==> src/rtl/serial_seq_detector.sv <==
// Serial pattern detector: registered one-cycle match pulse plus a saturating match counter.
// Define SEQ_OVERLAP_EN to let overlapping occurrences of the pattern each count as a match.
module serial_seq_detector #(
  parameter int unsigned         PAT_W   = 4,
  parameter logic [PAT_W-1:0]    PATTERN = 4'b1011,
  parameter int unsigned         CNT_W   = 8
) (
  input  logic             clk,
  input  logic             rst_n,
  input  logic             din,
  input  logic             din_vld,
  input  logic             clr,
  output logic             match,
  output logic [CNT_W-1:0] count,
  output logic             sat,
  output logic [1:0]       state
);

  localparam int unsigned       FillW    = $clog2(PAT_W + 1);
  localparam logic [FillW-1:0]  FillFull = FillW'(PAT_W);
  localparam logic [CNT_W-1:0]  CountMax = {CNT_W{1'b1}};

  typedef enum logic [1:0] {
    StIdle  = 2'd0,
    StFill  = 2'd1,
    StArmed = 2'd2
  } state_e;

  // Only the newest PAT_W-1 bits are stored; the oldest bit of a window is never needed again.
  logic [PAT_W-2:0] hist_q;
  logic [FillW-1:0] fill_q;
  state_e           state_q;
  logic             match_q;
  logic [CNT_W-1:0] count_q;
  logic             sat_q;

  logic [PAT_W-1:0] window;
  logic [FillW-1:0] fill_inc;
  logic [CNT_W-1:0] count_inc;
  logic             hit;

  always_comb begin
    window    = {hist_q, din};
    fill_inc  = (fill_q == FillFull) ? FillFull : fill_q + FillW'(1);
    count_inc = count_q + CNT_W'(1);
    // fill_inc reaching full means this bit completes a PAT_W-bit window
    hit       = din_vld && (fill_inc == FillFull) && (window == PATTERN);
  end

  always_ff @(posedge clk or negedge rst_n) begin
    if (!rst_n) begin
      hist_q  <= '0;
      fill_q  <= '0;
      state_q <= StIdle;
      match_q <= 1'b0;
      count_q <= '0;
      sat_q   <= 1'b0;
    end else begin
      match_q <= hit;

      if (din_vld) begin
        hist_q <= window[PAT_W-2:0];
        if (hit) begin
`ifdef SEQ_OVERLAP_EN
          fill_q  <= FillFull;
          state_q <= StArmed;
`else
          fill_q  <= '0;
          state_q <= StIdle;
`endif
        end else begin
          fill_q  <= fill_inc;
          state_q <= (fill_inc == FillFull) ? StArmed : StFill;
        end
      end

      if (clr) begin
        count_q <= '0;
        sat_q   <= 1'b0;
      end else if (hit) begin
        if (count_q == CountMax) begin
          sat_q <= 1'b1;
        end else begin
          count_q <= count_inc;
          if (count_inc == CountMax) begin
            sat_q <= 1'b1;
          end
        end
      end
    end
  end

  assign match = match_q;
  assign count = count_q;
  assign sat   = sat_q;
  assign state = state_q;

endmodule

==> config.mk <==
export PLATFORM = ihp-sg13g2
export DESIGN_NAME = serial_seq_detector
export DESIGN_NICKNAME = d
export VERILOG_FILES = /design/src/rtl/serial_seq_detector.sv
export SDC_FILE = /design/constraint.sdc
export NUM_CORES = 1
export LEC_CHECK = 0
export ABC_AREA = 0
export BUFFER_PORTS_ARGS = -buffer_cell sg13g2_buf_2
export CORE_MARGIN = 24
export CORE_UTILIZATION = 42
export DETAILED_ROUTE_END_ITERATION = 12
export GPL_TIMING_DRIVEN = 1
export HOLD_SLACK_MARGIN = 0.05
export PLACE_DENSITY = 0.66
export SYNTH_ARGS = -nofsm -noshare
export SYNTH_HDL_FRONTEND = slang
export SYNTH_SLANG_ARGS = --single-unit
==> constraint.sdc <==
create_clock -name clk -period 1 [get_ports clk]
set_input_delay 0 -clock clk [delete_from_list [all_inputs] [get_ports clk]]
set_output_delay 0 -clock clk [all_outputs]
set_load 0.03 [all_outputs]
Word-level counts from Yosys, hierarchy flattened
Index checks and enable logic that the tools add are counted.
Cells by class
  add/subtract/negate cells: 2
  equal/unequal tests: 6
  multiplexer cells: 11
  reductions and logical operators: 6
Operator list (number)
  8-bit two-way mux: 3
  8-bit equality test, second input constant: 2
  8-bit by 1-bit adder with 8-bit output, second input constant: 1
  3-bit equality test, second input constant: 2
  3-bit two-way mux: 2
  4-bit equality test, second input constant: 1
  1-bit two-way mux: 4
  2-bit two-way mux: 2
  2-bit AND reduction: 2
  3-bit by 1-bit adder with 3-bit output, second input constant: 1
  3-bit nonzero test: 1
  1-bit logical AND: 2
  2-bit inequality test, second input constant: 1
  2-bit nonzero test: 1
Storage, ports and cells
  register bits: 18
  input bits: 5
  output and inout port bits: 12

Logic depth before layout (Yosys ltp)
  depth after elaboration: 7
  gate-level depth with buffers: 5
  mapped depth without buffers: 4

Least setup slack after synthesis
Ideal clock, no wire load.
  path type: register to register
  start point: register hist_q[1]
  end point: register count_q[6], in the netlist count[6]
  arrival time: 0.864 ns
  required time: 0.861 ns
  slack: -0.002 ns
  stages on the path, launching flop included: 5
  period minus slack after synthesis: 1.002 ns
  path through: dfrbpq_1 > nor2b_2 > nand4_1 > or4_1 > a221oi_1
On the way
  cells in the longest elaborated chain, start to end: 4
RTL lines
  from (decl): RTL line 30  | logic [PAT_W-2:0] hist_q;
  from (signal assigned): RTL line 62  | hist_q <= window[PAT_W-2:0];
  4-bit equality test: RTL line 47  | hit = din_vld && (fill_inc == FillFull) && (window == PATTERN);
  1-bit logical AND: RTL line 47
  2-bit nonzero test (no source line)
  2-bit AND reduction (no source line)
  to (signal assigned): RTL line 84  | count_q <= count_inc;
  to (decl): RTL line 34  | logic [CNT_W-1:0] count_q;
No other way between the ends.
A chain may end at the register's enable or synchronous reset.

Worst setup path in the final report
  start point: register hist_q[1]
  end point: register count_q[3], in the netlist count[3]
The elaborated chain is that of the path after synthesis.

==> flow_summary.toml <==
[final_layout]
final_cell_count_no_fill = 144
syn2layout_area_growth_pct = 35.5
drive_gt1_share_pct = 28.5
num-nets-final = 149
design_area_sq_mm = 0.00221
antenna_cells = 0

[drt]
via_count = 872
drt_pre_antenna_iters = 4
wl_per_cell_um = 24.1
drt_wl_total_um = 3470
viasPerCell = 6.06
final_antenna_net_count = 0
drtIter0Drc = 52
drc_errors = 0

[clock_network]
clockRootBuffer = "buf_2"
htreeDepth = 2
cts_tree = "built"
clk_path_buf_depth = 2
clkTransAtPathRegs_ns = 0.06
cts_made_buffers = 5
clkLatencyLatePin_ns = 0.20
cts.sinks = 18

[floorplan]
die_w_um = 110
start_util_pct = 46.5
die_area_sq_mm = 0.0122
pin_count = 17
coreArea_sq_mm = 0.00351
die_h_um = 110
taps = 0
num_rows = 15

[synthesis]
synth_top_area_share_pct = 54.1
synth-seq-area-share_pct = 54.1
netlist_top_cells_area = "dfrbpq_1 54%, mux2_1 7.8%, nor2_1 3.1%, nand3_1 2.8%, nor2b_1 2.8%"
ys.flop_type = "dfrbpq_1"
ys.warnings.count = 1
post-synth-top-count-cell = "dfrbpq_1"
postSynthCellCount = 90
ys_seq_elements = 18
synth_area_leader_cell = "dfrbpq_1"
yosysUniqueCellTypes = 25
syn_avg_cell_area_sq_um = 18.1
syn_area_sq_mm = 0.00163
synth_nets = 95
yosys-top-cells-count = "18 x dfrbpq_1, 7 x inv_1, 7 x mux2_1, 7 x nor2_1"

[sta]
worst_pin_slew_ns = 0.230
setup_ws_ns = -0.0832
setup_violations = 4
slew_headroom_pct = 90.8
hold_viol = 0
fin_crit_sh_pct = 108
fin_setup_tns_ns = -0.146
fin_worst_skew_ns = 0.00693
drv_fanout = 0
fmax_ghz = 0.923
rsz0062_at_grt = "yes"
drv_slew = 0
period_needed_ns = 1.08

[global_routing]
grt_max_degree = 9
overflow = 0
grt_usage_pct = 3.85
antenna_found_initial = 0
first_global_vias = 858
grt_pass1_wl_um = 5110

[place]
place.gp.congestion = 0.485
dpl.hpwl_um = 2360
pre_cts_ws_ns = -0.00617
portBuffers = 16
dpl.cell_count = 121
placed_cell_area_sq_mm = 0.00189

[worst_setup_path]
r2r-end = "count[3]"
setup.worst_path.end_class = "flop"
cp_data_arrival_time_ns = 1.17
crit_fanout = 4
reg2regPathDepth = 6
r2r_start = "hist_q[1]"
worstPathRequired_ns = 1.09
crit_type = "reg -> reg"
rrSetupSlack_ns = -0.08
critPathCapture = "count[3]"
startpoint = "hist_q[1]"
cp-start-kind = "flop"

[hold_path]
holdCritPathClass = "in -> reg"

[power]
p_leak_uw = 0.0960
p_per_area_mw_per_mm2 = 900
peakVddDrop_uv = 8300
finalPower_uw = 1990

[status]
violations = "setup timing"
status = "complete, but fails checks"

[run]
max_cap_viol_count = 0
[cell type report]
class                   count  area, sq um
inverters                   7         38.1
flip-flops and latches     18          887
clock inverters             2         10.9
multi-input cells          62          726
fillers                   174         1300
repair buffers             50          503
clock buffers               5         45.4
[how the worst min path moves through the flow]
stage	from	to	slack (ns)	cells past startpoint
floorplan	rst_n	count[0]	0.1	0
global placement	clr	sat	0.17	2
detailed placement	clr	sat	0.18	2
CTS	clr	count[1]	0.05	3
global route	din_vld	count[4]	0.17	4
finish	din_vld	count[4]	0.17	4
[timing repair]
item,in CTS,in global routing
hold buffers,5,1
resized for setup,2,13
pin swaps,6,13
endpoints found under the setup margin,4,10
hold endpoints to repair,6,1
setup buffers,2,8
[power by group]
group,internal [uW],switching [uW]
Clock,105,163
Sequential,1120,44.9
Combinational,304,255
[sequential cells by signal (all words and copies together), names as in the netlist]
| register | cells |
|---|---|
| count | 8 |
| hist_q | 3 |
| state | 2 |
| sat | 1 |
| fill_q | 3 |
| match | 1 |
[metal layers]
metal	wire [um]	share of wire, %	GRT usage (%)
Metal5	0	0	0
Metal4	114	3.3	0
Metal2	1910	55	9.44
Metal3	1450	42	6.33
[worst max-delay path, cell delays in order (launching register included)]
cell	delay, ns
dfrbpq_2	0.20
nor2b_2	0.05
nand4_1	0.15
buf_4	0.13
buf_4	0.08
nor4_2	0.16
mux2_1	0.20
[metrics by stage]
stage | utilization [%] | hold slack, ns
after floorplan | - | 0.0970
after global placement | 53.9 | 0.170
after detailed placement | 53.9 | 0.180
after CTS | 58.3 | 0.0537
after global routing | 62.9 | 0.167
final | 62.9 | 0.167
[kinds of logic (layout without fill, tap and decap cells)]
logic type                after synthesis  after routing  synth area share (%)
AOI/OAI and AO/OA                      11             11                  7.56
xor gates and xnor gates                1              1                 0.890
buffers and inverters                  10             64                  3.67
DFF                                    18             18                  54.1
muxes                                   8              8                  9.01
and+or+nand+nor                        42             42                  24.8
[layout by cell type (no fill, tap or decap), drive strengths merged, types with 3 or more instances in the layout]
cell type    synthesis  final
buf                  3     49
dfrbpq              18     18
inv                  7      9
mux2                 8      8
nor2                 7      7
dlygate4sd3          0      6
nor2b                6      6
nand3                5      5
nor4                 5      5
nand2                4      4
nand2b               4      4
o21ai                3      3
a221oi               3      3
nor3                 3      3
Note: power is estimated with default switching activity, not from simulation.
